<file path="config.mk">
export PLATFORM = asap7
export DESIGN_NAME = custom_axi_ip_engine_flat
export DESIGN_NICKNAME = d
export VERILOG_FILES = /design/src/rtl/custom_axi_ip_engine_if.sv /design/src/rtl/custom_axi_ip_engine.sv /design/src/flat_wrapper.sv
export SDC_FILE = /design/constraint.sdc
export NUM_CORES = 1
export LEC_CHECK = 0
export BUFFER_PORTS_ARGS = -buffer_cell BUFx2_ASAP7_75t_R
export CAP_MARGIN = 15
export CORE_MARGIN = 1
export CORE_UTILIZATION = 55
export CORNER = WC
export CTS_CLUSTER_DIAMETER = 5
export DETAILED_ROUTE_END_ITERATION = 10
export GPL_TIMING_DRIVEN = 0
export HOLD_SLACK_MARGIN = 6.0
export PLACE_DENSITY = 0.77
export REMOVE_ABC_BUFFERS = 1
export SYNTH_ARGS = -nofsm -noshare
export SYNTH_HDL_FRONTEND = slang
export SYNTH_SLANG_ARGS = --single-unit
</file>
<file path="constraint.sdc">
# times in ps, capacitances in fF
create_clock -name clk_i -period 745 [get_ports clk_i]
set_input_delay 0 -clock clk_i [delete_from_list [all_inputs] [get_ports clk_i]]
set_output_delay 0 -clock clk_i [all_outputs]
set_load 0.5 [all_outputs]
</file>
<file path="src/rtl/custom_axi_ip_engine_if.sv">
// Status package and lane-engine bus interface; the engine takes the slave modport,
// the register side drives it through the master modport.
package custom_axi_ip_pkg;
    typedef enum logic [1:0] {
        StatusIdle  = 2'd0,
        StatusBusy  = 2'd1,
        StatusDone  = 2'd2,
        StatusError = 2'd3
    } status_e;
endpackage

interface custom_axi_ip_engine_if #(
    parameter int unsigned DATA_WIDTH = 32,
    parameter int unsigned NUM_LANES  = 2,
    parameter int unsigned ITER_W     = 8
) ();
    import custom_axi_ip_pkg::*;

    logic [NUM_LANES*DATA_WIDTH-1:0] ipreg_data_i;
    logic [DATA_WIDTH-1:0]           ipreg_step_i;
    logic [ITER_W-1:0]               ipreg_iter_i;
    logic                            enable_i;
    logic                            abort_i;
    logic [NUM_LANES*DATA_WIDTH-1:0] ipreg_data_o;
    logic                            wen_o;
    status_e                         status_o;
    logic                            busy_o;
    logic [NUM_LANES-1:0]            ovf_o;

    modport slave (
        input  ipreg_data_i, ipreg_step_i, ipreg_iter_i, enable_i, abort_i,
        output ipreg_data_o, wen_o, status_o, busy_o, ovf_o
    );

    modport master (
        output ipreg_data_i, ipreg_step_i, ipreg_iter_i, enable_i, abort_i,
        input  ipreg_data_o, wen_o, status_o, busy_o, ovf_o
    );
endinterface

</file>
<file path="src/rtl/custom_axi_ip_engine.sv">
// Multi-lane iterative adder: adds a common step to every lane for a programmed number of
// iterations and writes back once. Define CUSTOM_AXI_IP_SATURATE_EN to clamp lanes on carry-out.
module custom_axi_ip_engine
    import custom_axi_ip_pkg::*;
#(
    parameter int unsigned DATA_WIDTH = 32,
    parameter int unsigned NUM_LANES  = 2,
    parameter int unsigned ITER_W     = 8
) (
    input  logic clk_i,
    input  logic rst_ni,
    custom_axi_ip_engine_if.slave bus
);

    status_e                         state_q;
    logic [NUM_LANES*DATA_WIDTH-1:0] lane_q;
    logic [DATA_WIDTH-1:0]           step_q;
    logic [ITER_W-1:0]               cnt_q;
    logic [NUM_LANES*DATA_WIDTH-1:0] data_q;
    logic                            wen_q;
    logic [NUM_LANES-1:0]            ovf_q;

    logic [DATA_WIDTH:0]             ext [NUM_LANES];
    logic [NUM_LANES*DATA_WIDTH-1:0] lane_d;
    logic [NUM_LANES-1:0]            carry;

    always_comb begin
        lane_d = '0;
        carry  = '0;
        for (int l = 0; l < NUM_LANES; l++) begin
            ext[l]   = {1'b0, lane_q[l*DATA_WIDTH +: DATA_WIDTH]} + {1'b0, step_q};
            carry[l] = ext[l][DATA_WIDTH];
`ifdef CUSTOM_AXI_IP_SATURATE_EN
            // A clamped lane carries again on any non-zero step, so it stays clamped.
            lane_d[l*DATA_WIDTH +: DATA_WIDTH] = carry[l] ? {DATA_WIDTH{1'b1}}
                                                          : ext[l][DATA_WIDTH-1:0];
`else
            lane_d[l*DATA_WIDTH +: DATA_WIDTH] = ext[l][DATA_WIDTH-1:0];
`endif
        end
    end

    always_ff @(posedge clk_i or negedge rst_ni) begin
        if (!rst_ni) begin
            state_q <= StatusIdle;
            lane_q  <= '0;
            step_q  <= '0;
            cnt_q   <= '0;
            data_q  <= '0;
            wen_q   <= 1'b0;
            ovf_q   <= '0;
        end else begin
            wen_q <= 1'b0;
            case (state_q)
                StatusIdle: begin
                    if (bus.enable_i) begin
                        lane_q  <= bus.ipreg_data_i;
                        step_q  <= bus.ipreg_step_i;
                        cnt_q   <= bus.ipreg_iter_i;
                        ovf_q   <= '0;
                        state_q <= (bus.ipreg_iter_i == '0) ? StatusError : StatusBusy;
                    end
                end
                StatusBusy: begin
                    // Abort discards this cycle's add, including the final one.
                    if (bus.abort_i) begin
                        state_q <= StatusError;
                    end else begin
                        lane_q <= lane_d;
                        ovf_q  <= ovf_q | carry;
                        cnt_q  <= cnt_q - ITER_W'(1);
                        if (cnt_q == ITER_W'(1)) begin
                            state_q <= StatusDone;
                            wen_q   <= 1'b1;
                            data_q  <= lane_d;
                        end
                    end
                end
                StatusDone:  state_q <= StatusIdle;
                StatusError: state_q <= StatusIdle;
                default:     state_q <= StatusError;
            endcase
        end
    end

    assign bus.status_o     = state_q;
    assign bus.busy_o       = (state_q == StatusBusy);
    assign bus.wen_o        = wen_q;
    assign bus.ipreg_data_o = data_q;
    assign bus.ovf_o        = ovf_q;

endmodule
</file>
<file path="src/flat_wrapper.sv">
// flat-port wrapper written by rule: the top's interface ports become plain ports
module custom_axi_ip_engine_flat import custom_axi_ip_pkg::*;
#(
    parameter int unsigned DATA_WIDTH = 32,
    parameter int unsigned NUM_LANES  = 2,
    parameter int unsigned ITER_W     = 8
)
  (clk_i, rst_ni, bus_ipreg_data_i, bus_ipreg_step_i, bus_ipreg_iter_i, bus_enable_i, bus_abort_i, bus_ipreg_data_o, bus_wen_o, bus_status_o, bus_busy_o, bus_ovf_o);
  custom_axi_ip_engine_if #(.DATA_WIDTH(DATA_WIDTH), .NUM_LANES(NUM_LANES), .ITER_W(ITER_W)) bus_i ();
  input  logic clk_i;
  input  logic rst_ni;
  input wire logic [$bits(bus_i.ipreg_data_i)-1:0] bus_ipreg_data_i;
  input wire logic [$bits(bus_i.ipreg_step_i)-1:0] bus_ipreg_step_i;
  input wire logic [$bits(bus_i.ipreg_iter_i)-1:0] bus_ipreg_iter_i;
  input wire logic [$bits(bus_i.enable_i)-1:0] bus_enable_i;
  input wire logic [$bits(bus_i.abort_i)-1:0] bus_abort_i;
  output wire logic [$bits(bus_i.ipreg_data_o)-1:0] bus_ipreg_data_o;
  output wire logic [$bits(bus_i.wen_o)-1:0] bus_wen_o;
  output wire logic [$bits(bus_i.status_o)-1:0] bus_status_o;
  output wire logic [$bits(bus_i.busy_o)-1:0] bus_busy_o;
  output wire logic [$bits(bus_i.ovf_o)-1:0] bus_ovf_o;
  assign bus_i.ipreg_data_i = bus_ipreg_data_i;
  assign bus_i.ipreg_step_i = bus_ipreg_step_i;
  assign bus_i.ipreg_iter_i = bus_ipreg_iter_i;
  assign bus_i.enable_i = bus_enable_i;
  assign bus_i.abort_i = bus_abort_i;
  assign bus_ipreg_data_o = bus_i.ipreg_data_o;
  assign bus_wen_o = bus_i.wen_o;
  assign bus_status_o = bus_i.status_o;
  assign bus_busy_o = bus_i.busy_o;
  assign bus_ovf_o = bus_i.ovf_o;
  custom_axi_ip_engine #(.DATA_WIDTH(DATA_WIDTH), .NUM_LANES(NUM_LANES), .ITER_W(ITER_W)) u_core (.clk_i(clk_i), .rst_ni(rst_ni), .bus(bus_i));
endmodule
</file>
; Word level (Yosys, flattened, before mapping)
; Index checks and enable logic that the tools add are counted.
[totals]
ramBits = 0
inputBits = 108
latch_bits = 0
output_inout_bits = 70
regBits = 173
mem_count = 0
mem_bits_ro = 0
elab_cells = 44
[op_classes]
addsub = 3
multipliers = 0
n_bitwise = 2
mux = 17
n_div = 0
n_lt_le_gt_ge = 0
n_eq_ne = 7
shift = 0
n_reduce_logical = 8
[op_table]
columns = op, n
row1 = 64-bit 2-to-1 mux, 2
row2 = 64-bit case mux with 2 select lines, 1
row3 = 32-bit by 32-bit adder with 33-bit output, 2
row4 = 8-bit 2-to-1 mux, 2
row5 = 8-bit case mux with 2 select lines, 1
row6 = 2-bit 2-to-1 mux, 6
row7 = 8-bit by 1-bit equality test with 1-bit output (second input constant), 1
row8 = 8-bit zero test, 1
row9 = 8-bit by 1-bit subtractor with 8-bit output (second input constant), 1
row10 = 2-bit case mux with 3 select lines, 1
row11 = 3-bit AND reduction, 2
row12 = 2-bit equality test (second input constant), 2
row13 = 2-bit != test (second input constant), 2
row14 = 2-bit case mux with 2 select lines, 1
row15 = 2-bit AND reduction, 2
row16 = 1-bit 2-to-1 mux, 3
row17 = 3-bit by 2-bit != test with 1-bit output (second input constant), 1
row18 = 2-bit by 1-bit equality test with 1-bit output (second input constant), 1
row19 = 2-bit zero test, 1
row20 = 2-bit bitwise OR, 1
row21 = 2-bit nonzero test, 1
row22 = 2-bit OR reduction, 1
row23 = 1-bit inverter, 1

; Longest topological paths before layout
; Gate-level depths: netlist (run 1).
[depth]
ltp_word = 4
mapped_depth = 11
mapped_depth_nobuf = 10

; Worst setup path after synthesis (run 1)
; Ideal clock, no wire load.
[synth_path]
path_type = register to register
from = reg u_core.step_q[1]
to = reg u_core.lane_q[12]
t_required_ps = 705.0
setup_time_ps = 40.0
setup_slack_ps = 127.2
stages_incl_launch_ff = 11
synth_period_minus_slack_ps = 617.8
n_path_buf = 0
arrival_ps = 577.8
cell_sequence = DFFASRHQNx1 INVx1 FAx1 OA211x2 OR5x1 AO21x1 AO21x1 OAI21x1 XNOR2x2 AO22x1 AOI22x1
[synth_between]
elab_chain_cells = 3
[synth_lines]
columns = element, line
row1 = start: declaration, custom_axi_ip_engine.sv:17  ; logic [DATA_WIDTH-1:0] step_q;
row2 = start signal: assignment, custom_axi_ip_engine.sv:58  ; step_q <= bus.ipreg_step_i;
row3 = 32-bit by 32-bit adder with 33-bit output, custom_axi_ip_engine.sv:31  ; ext[l] = {1'b0, lane_q[l*DATA_WIDTH +: DATA_WIDTH]} + {1'b0, step_q};
row4 = 64-bit 2-to-1 mux, custom_axi_ip_engine.sv:66  ; if (bus.abort_i) begin
row5 = 64-bit case mux with 2 select lines, custom_axi_ip_engine.sv:54  ; case (state_q)
row6 = end signal: assignment, custom_axi_ip_engine.sv:57  ; lane_q <= bus.ipreg_data_i;
row7 = end signal: assignment, custom_axi_ip_engine.sv:69  ; lane_q <= lane_d;
row8 = end: declaration, custom_axi_ip_engine.sv:16  ; logic [NUM_LANES*DATA_WIDTH-1:0] lane_q;
; No other way between the ends. The select of a mux whose other input is x is not followed.
; A chain may end at the register's enable or synchronous reset.

; Worst setup path after layout (run 1)
[layout_path]
from = reg u_core.step_q[1]
to = reg u_core.lane_q[26]
; The elaborated chain is that of the path after synthesis.

==> impl_metrics.toml, run 1 <==
[routing]
drc_errors = 0
drtAntennaViolNets = 0
drt_iter0_markers = 377
vias = 17900
drt-pass1-iter-count = 4
vias_per_cell = 7.38
routed_wirelength_microns = 5430
routedWlPerCell_microns = 2.24

[sta]
rsz0062_at_grt = "false"
setup_viol = 0
max_slew_margin = 0.285
hold_viol = 0
fmax_mhz = 1390
slew_viol_final = 0
period_needed_ps = 718
post-route-period-util = 0.964
setup_slack_ps = 26.8
finClkSkew_ps = 9.63
tightest_slew_ps = 229

[clock_network]
htree_levels = 4
clock_path_buffers = 2
cts_sinks = 173
cts_made_buffers = 17
root_buffer = "BUFx4"
cts_tree = "done"
clk_latency_ps = 134
clk_pin_slew_worst_paths_ps = 28

[power]
vdd_drop_max_mv = 3.22
p_per_area_nw_per_um2 = 8520
p_leak_uw = 2.98

[worst_setup_path]
cp_max_fo = 5
path_buf_inv = 2
slowest_stage = "DFFASRHQNx1"
worstSetupEndpointType = "flip-flop"
crit_path_cell_trace = "INVx1 > FAx1 > OA211x2 > OR5x1 > AO21x1 > AO211x2 > AO21x2 > AND4x1 > OR4x1 > AO221x2 > BUFx2"
slowest_delay_ps = 118
crit_family = "compound AO/OA/AOI/OAI gates"
worst_ep_arrival_time_ps = 841
crit_type = "reg -> reg"
startpoint_type = "flip-flop"
worstPathRequired_ps = 868

[synthesis]
yosysWarnings = 1
syn_avg_cell_area_sq_um = 0.133
synth_area_sq_um = 201
synth_seq_area_share = 0.326
async_reset_ff_frac = 1.00
synth-seq-cells = 173
syn-instance-count = 1511
ys_types = 51
synth_top_flop_cell = "DFFASRHQNx1"

[grt]
grt_max_degree = 68
grt.overflow.total = 0
grt_first_pass_wirelength_microns = 8320
grt_pass1_vias = 16200
grt_usage = 0.143

[floorplan]
die_y_microns = 21.1
coreArea_sq_um = 360
rows = 70
initial_utilization = 0.558
die-area_sq_um = 446
die_width_microns = 21.1
io_pins = 178

[flow_run]
maxCapViolations = 0

[hold_path]
min_path_type = "in -> reg"

[place]
portBuffers = 177
gp_congestion = 0.610
hpwl_microns = 3800
place_ws_ps = -55.9

[layout]
area_growth_pct = 31.1
drive_above_1_share = 0.528
num-fill-cells = 1719
antenna_cells = 0
final_nets = 2378
final_util = 0.731

[outcome]
status = "finished, final reports clean"
-- cell families (layout without fill, tap and decap cells) --
logic type,after synthesis,in the layout,share of synthesized area
adders and majority gates,53,53,0.0353
AOI/OAI and AO/OA,464,464,0.256
xor gates and xnor gates,135,135,0.108
other,1,173,0.000218
and+or+nand+nor,439,439,0.200
DFF,173,173,0.326
buffers and inverters,246,844,0.0738
-- cell type report --
cell class                 count  area [sq um]  area share
multi-input combinational   1091           121       0.458
inverter                     146          6.47      0.0246
sequential                   173          65.6       0.249
tap                          140          4.08      0.0155
clock inverter                10          1.20     0.00454
clock buffer                  22          4.07      0.0154
tie                          173          7.57      0.0287
timing repair buffer         666          53.9       0.204
-- synth_stat cells (8+ instances only) --
| master | instances | area share |
|---|---|---|
| DFFASRHQNx1 | 173 | 0.33 |
| AO21x1 | 163 | 0.071 |
| INVx1 | 145 | 0.032 |
| OA21x2 | 135 | 0.069 |
| NAND2x1 | 76 | 0.033 |
| BUFx2 | 75 | 0.027 |
| XNOR2x2 | 68 | 0.054 |
| NOR2x1 | 64 | 0.028 |
| AND2x2 | 62 | 0.027 |
| XOR2x2 | 59 | 0.047 |
| OR2x2 | 57 | 0.025 |
| OR3x1 | 57 | 0.025 |
| MAJx2 | 51 | 0.033 |
| AND3x1 | 50 | 0.022 |
| OA211x2 | 33 | 0.019 |
| AND4x1 | 31 | 0.016 |
| OAI21x1 | 27 | 0.016 |
| AO221x1 | 21 | 0.015 |
| AOI21x1 | 21 | 0.012 |
| OR4x1 | 19 | 0.0096 |
| AOI22x1 | 11 | 0.0080 |
| BUFx3 | 8 | 0.0035 |
| NAND3x1 | 8 | 0.0064 |
| OA22x2 | 8 | 0.0058 |
| XNOR2x1 | 8 | 0.0070 |
-- layout by cell type (no fill, tap or decap), types with 6 or more instances in the layout --
master and count:
OAI21x1 27, XNOR2x1 8, NOR2x1 64, MAJx2 51, OA21x2 135, AO221x1 21
AND3x1 50, TIEHIx1 173, AND4x1 31, XNOR2x2 68, AOI21x1 21, OA22x2 8
OAI22x1 7, BUFx10 19, AOI22x1 11, BUFx6f 46, OR2x2 57, OA211x2 33
AND2x2 62, DFFASRHQNx1 173, NAND3x1 8, AO211x2 7, BUFx2 610, AO21x1 163
NAND2x1 75, OA221x2 6, INVx1 141, XOR2x2 59, OR4x1 19, OR3x1 57
-- sequential cells by signal, summed over array words and instances, names as in the netlist --
name and count:
u_core.step_q 32, u_core.cnt_q 8, u_core.lane_q 64, u_core.bus.ovf_o 2
u_core.bus.ipreg_data_o 64, u_core.bus.wen_o 1, u_core.bus.status_o 2
-- timing repair --
| action | 4_1_cts | 5_1_grt |
|---|---|---|
| endpoints found under the setup margin | 30 | 2 |
| hold buffers | 399 | 31 |
| hold endpoints to repair | 285 | 22 |
| setup buffers | 1 | 5 |
-- per-stage QoR --
step	std cells	setup TNS [ps]	hold WS (ps)	power [uW]	instance area, sq um
3_3_place_gp	1900	-123550	36.4	1870	217
2_1_floorplan	1583	-51749	-28.2	1680	200
5_1_grt	2421	0	7.37	2310	263
6_report	2421	0	11.9	2240	263
4_1_cts	2385	0	-26.0	2210	261
3_5_place_dp	1953	-410	15.3	1910	226
-- report_power, final --
part | total, uW | internal (uW) | switching, uW
registers | 459 | 308 | 151
clock network | 184 | 94.1 | 90.1
logic | 1600 | 879 | 719
total | 2240 | 1280 | 960
-- worst min-delay path, stage by stage --
cell	delay, ps
BUFx2	19
BUFx2	25
BUFx2	25
AO21x1	19
OA211x2	31
AO21x1	21
-- per-layer routing --
metal  track usage  routed length (microns)
M3           0.308                     2860
M7               0                        0
M6               0                        0
M4          0.0332                      688
M5          0.0298                      135
M2           0.324                     1750
-- path summary, 6_finish.rpt --
| kind | slack, ps | cells past startpoint | start | end |
|---|---|---|---|---|
| setup / recovery | 27 | 11 | u_core.step_q[1]$_DFFE_PN0P_ | u_core.lane_q[26]$_DFFE_PN0P_ |
| hold / removal | 12 | 6 | bus_ipreg_data_i[37] | u_core.lane_q[37]$_DFFE_PN0P_ |
| max in group asynchronous | 626 | 7 | rst_ni | u_core.lane_q[9]$_DFFE_PN0P_ |
| min in group asynchronous | 24 | 7 | rst_ni | u_core.step_q[31]$_DFFE_PN0P_ |
| hold reg to reg | 98 | 1 | u_core.bus.ovf_o[1]$_DFFE_PN0P_ | u_core.bus.ovf_o[1]$_DFFE_PN0P_ |
| setup reg to reg | 27 | 11 | u_core.step_q[1]$_DFFE_PN0P_ | u_core.lane_q[26]$_DFFE_PN0P_ |
No activity file was read; power rests on OpenSTA's default activity.
==> inputs of run 2 (changes only) <==
PLACE_DENSITY = 0.82   (was 0.77)
==> run 2 against run 1 <==
Against the previous run: count of clock-buffer cells in the layout unchanged; non-clock buffer count down 10; wire length up 2.5%; critical endpoint unchanged; worst hold slack worse by 0.062 ps; cell area down 0.20%; setup slack worse by 16 ps; sequential cell count unchanged; power down 0.16%; sequential power about the same; maximum frequency down 2.2%; highest routed layer is now M6; first-iteration DRC count up 17%.
==> impl_metrics.toml, run 2 (synthesis gave the netlist of run 1 again) <==
[outcome]
status = "finished, final reports clean"

[clock_network]
clock_path_buffers = 2
cts_sinks = 173
clk_latency_ps = 132
cts_tree = "done"
clk_pin_slew_worst_paths_ps = 27
root_buffer = "BUFx4"
htree_levels = 4
cts_made_buffers = 17

[routing]
dr_wl_m3_microns = 2940
routedWlPerCell_microns = 2.31
wl_m2_microns = 1730
drc_errors = 0
vias_per_cell = 7.47
vias = 18000
dr_wl_m4_microns = 750
drt-pass1-iter-count = 4
routed_wirelength_microns = 5570
drt_iter0_markers = 442
drtAntennaViolNets = 0

[layout]
final_util = 0.730
final_area_sq_um = 263
drive_above_1_share = 0.526
layout_common_cells = "BUFx2 (602), DFFASRHQNx1 (173), TIEHIx1 (173)"
area_growth_pct = 30.8
antenna_cells = 0
final_common_cell = "BUFx2"
final_nets = 2368

[floorplan]
initial_utilization = 0.558
die_y_microns = 21.1
coreArea_sq_um = 360
io_pins = 178
die-area_sq_um = 446
rows = 70
die_width_microns = 21.1

[worst_setup_path]
cp-startpoint = "u_core.step_q[0]$_DFFE_PN0P_"
crit_path_cell_trace = "NOR2x1 > FAx1 > OA211x2 > OR5x1 > AO21x1 > AO211x2 > AO21x2 > AND4x1 > OR4x1 > AO221x2 > BUFx2"
worstSetupEndpointType = "flip-flop"
startpoint_type = "flip-flop"
r2r-end = "u_core.lane_q[26]$_DFFE_PN0P_"
cp_num_cells = 11
slowest_stage = "DFFASRHQNx1"
crit_family = "compound AO/OA/AOI/OAI gates"
reg2reg_from = "u_core.step_q[0]$_DFFE_PN0P_"
worstPathRequired_ps = 867
path_buf_inv = 1
rr_worst_depth = 11
rrSetupSlack_ps = 11
setup.worst_path.end = "u_core.lane_q[26]$_DFFE_PN0P_"
worst_ep_arrival_time_ps = 856
crit_type = "reg -> reg"
slowest_delay_ps = 155
cp_max_fo = 10

[grt]
grt_pass1_vias = 16300
grt.overflow.total = 0
grt_usage = 0.145
grt_max_degree = 74
grt_first_pass_wirelength_microns = 8450

[sta]
slew_viol_final = 0
period_needed_ps = 734
setup_viol = 0
max_slew_margin = 0.206
finClkSkew_ps = 9.38
tightest_slew_ps = 254
hold_viol = 0
post-route-period-util = 0.986
fmax_mhz = 1360

[place]
portBuffers = 177
hpwl_microns = 3840
placed_cell_area_sq_um = 226
gp_congestion = 0.610

[power]
vdd_drop_max_mv = 3.19
power_uw = 2240
p_leak_uw = 2.97
p_per_area_nw_per_um2 = 8520

[flow_run]
maxCapViolations = 0

[hold_path]
min-delay-start = "bus_ipreg_step_i[18]"
min_path_type = "in -> reg"
[run 2: changes by cell type in the layout (fill, tap and decap cells not counted), sizes merged]
cell     change
BUF         -10
CKINVDC      +1
INV          -1
[run 2: worst reg2reg max path, delay by kind of cell (launching register included)]
kind	cells	stage delay, ps
AO/OA/AOI/OAI	5	271
adder cells (fa/ha/maj)	1	56
buffers and inverters	1	30
flip-flops	1	155
AND/OR/NAND/NOR	4	213
[run 2: how the worst min path moves through the flow]
stage / to / slack, ps / cells after the start
after floorplan: u_core.bus.ipreg_data_o[0]$_DFFE_PN0P_ / -28 / 0
after global placement: u_core.step_q[0]$_DFFE_PN0P_ / 36 / 2
after detailed placement: u_core.lane_q[28]$_DFFE_PN0P_ / 18 / 1
after CTS: u_core.step_q[24]$_DFFE_PN0P_ / -22 / 5
after global routing: u_core.step_q[18]$_DFFE_PN0P_ / 6 / 6
final: u_core.step_q[18]$_DFFE_PN0P_ / 12 / 6
[run 2: cell type report]
class / count / area, sq um
Timing Repair Buffer: 656 / 53.1
Fill cell: 1663 / 97.3
Inverter: 146 / 6.46
Tap cell: 140 / 4.08
Clock inverter: 10 / 1.37
Clock buffer: 22 / 4.14
Tie cell: 173 / 7.57
Sequential cell: 173 / 65.6
Multi-Input combinational cell: 1091 / 121
[run 2: timing repair]
item / 4_1_cts / 5_1_grt
setup buffers: 0 / 3
hold buffers: 398 / 25
endpoints found under the setup margin: 42 / 12
endpoints found under the hold margin: 284 / 21
[run 2: power breakdown]
| part | internal (uW) | switching, uW | leakage [uW] |
|---|---|---|---|
| clock | 95.2 | 88.7 | 0.0995 |
| combinational | 873 | 720 | 2.50 |
| sequential | 308 | 153 | 0.374 |
| total | 1280 | 961 | 2.97 |
[run 2: per-stage QoR]
| stage | TNS, ps | setup slack [ps] | hold slack [ps] | std cells |
|---|---|---|---|---|
| 2_1_floorplan | -51749 | -753 | -28.2 | 1583 |
| 3_3_place_gp | -118383 | -1301 | 36.3 | 1900 |
| 3_5_place_dp | -1870 | -100 | 17.7 | 1953 |
| 4_1_cts | 0 | 14.3 | -22.3 | 2383 |
| 6_report | 0 | 10.5 | 11.8 | 2411 |
| 5_1_grt | -0.200 | -0.200 | 6.04 | 2411 |
[run 2: per-layer routing]
metal | GRT usage | part of all wire
M7 | 0 | 0
M5 | 0.0271 | 0.026
M6 | 0 | 0.00036
M2 | 0.320 | 0.31
M4 | 0.0366 | 0.13
M3 | 0.320 | 0.53
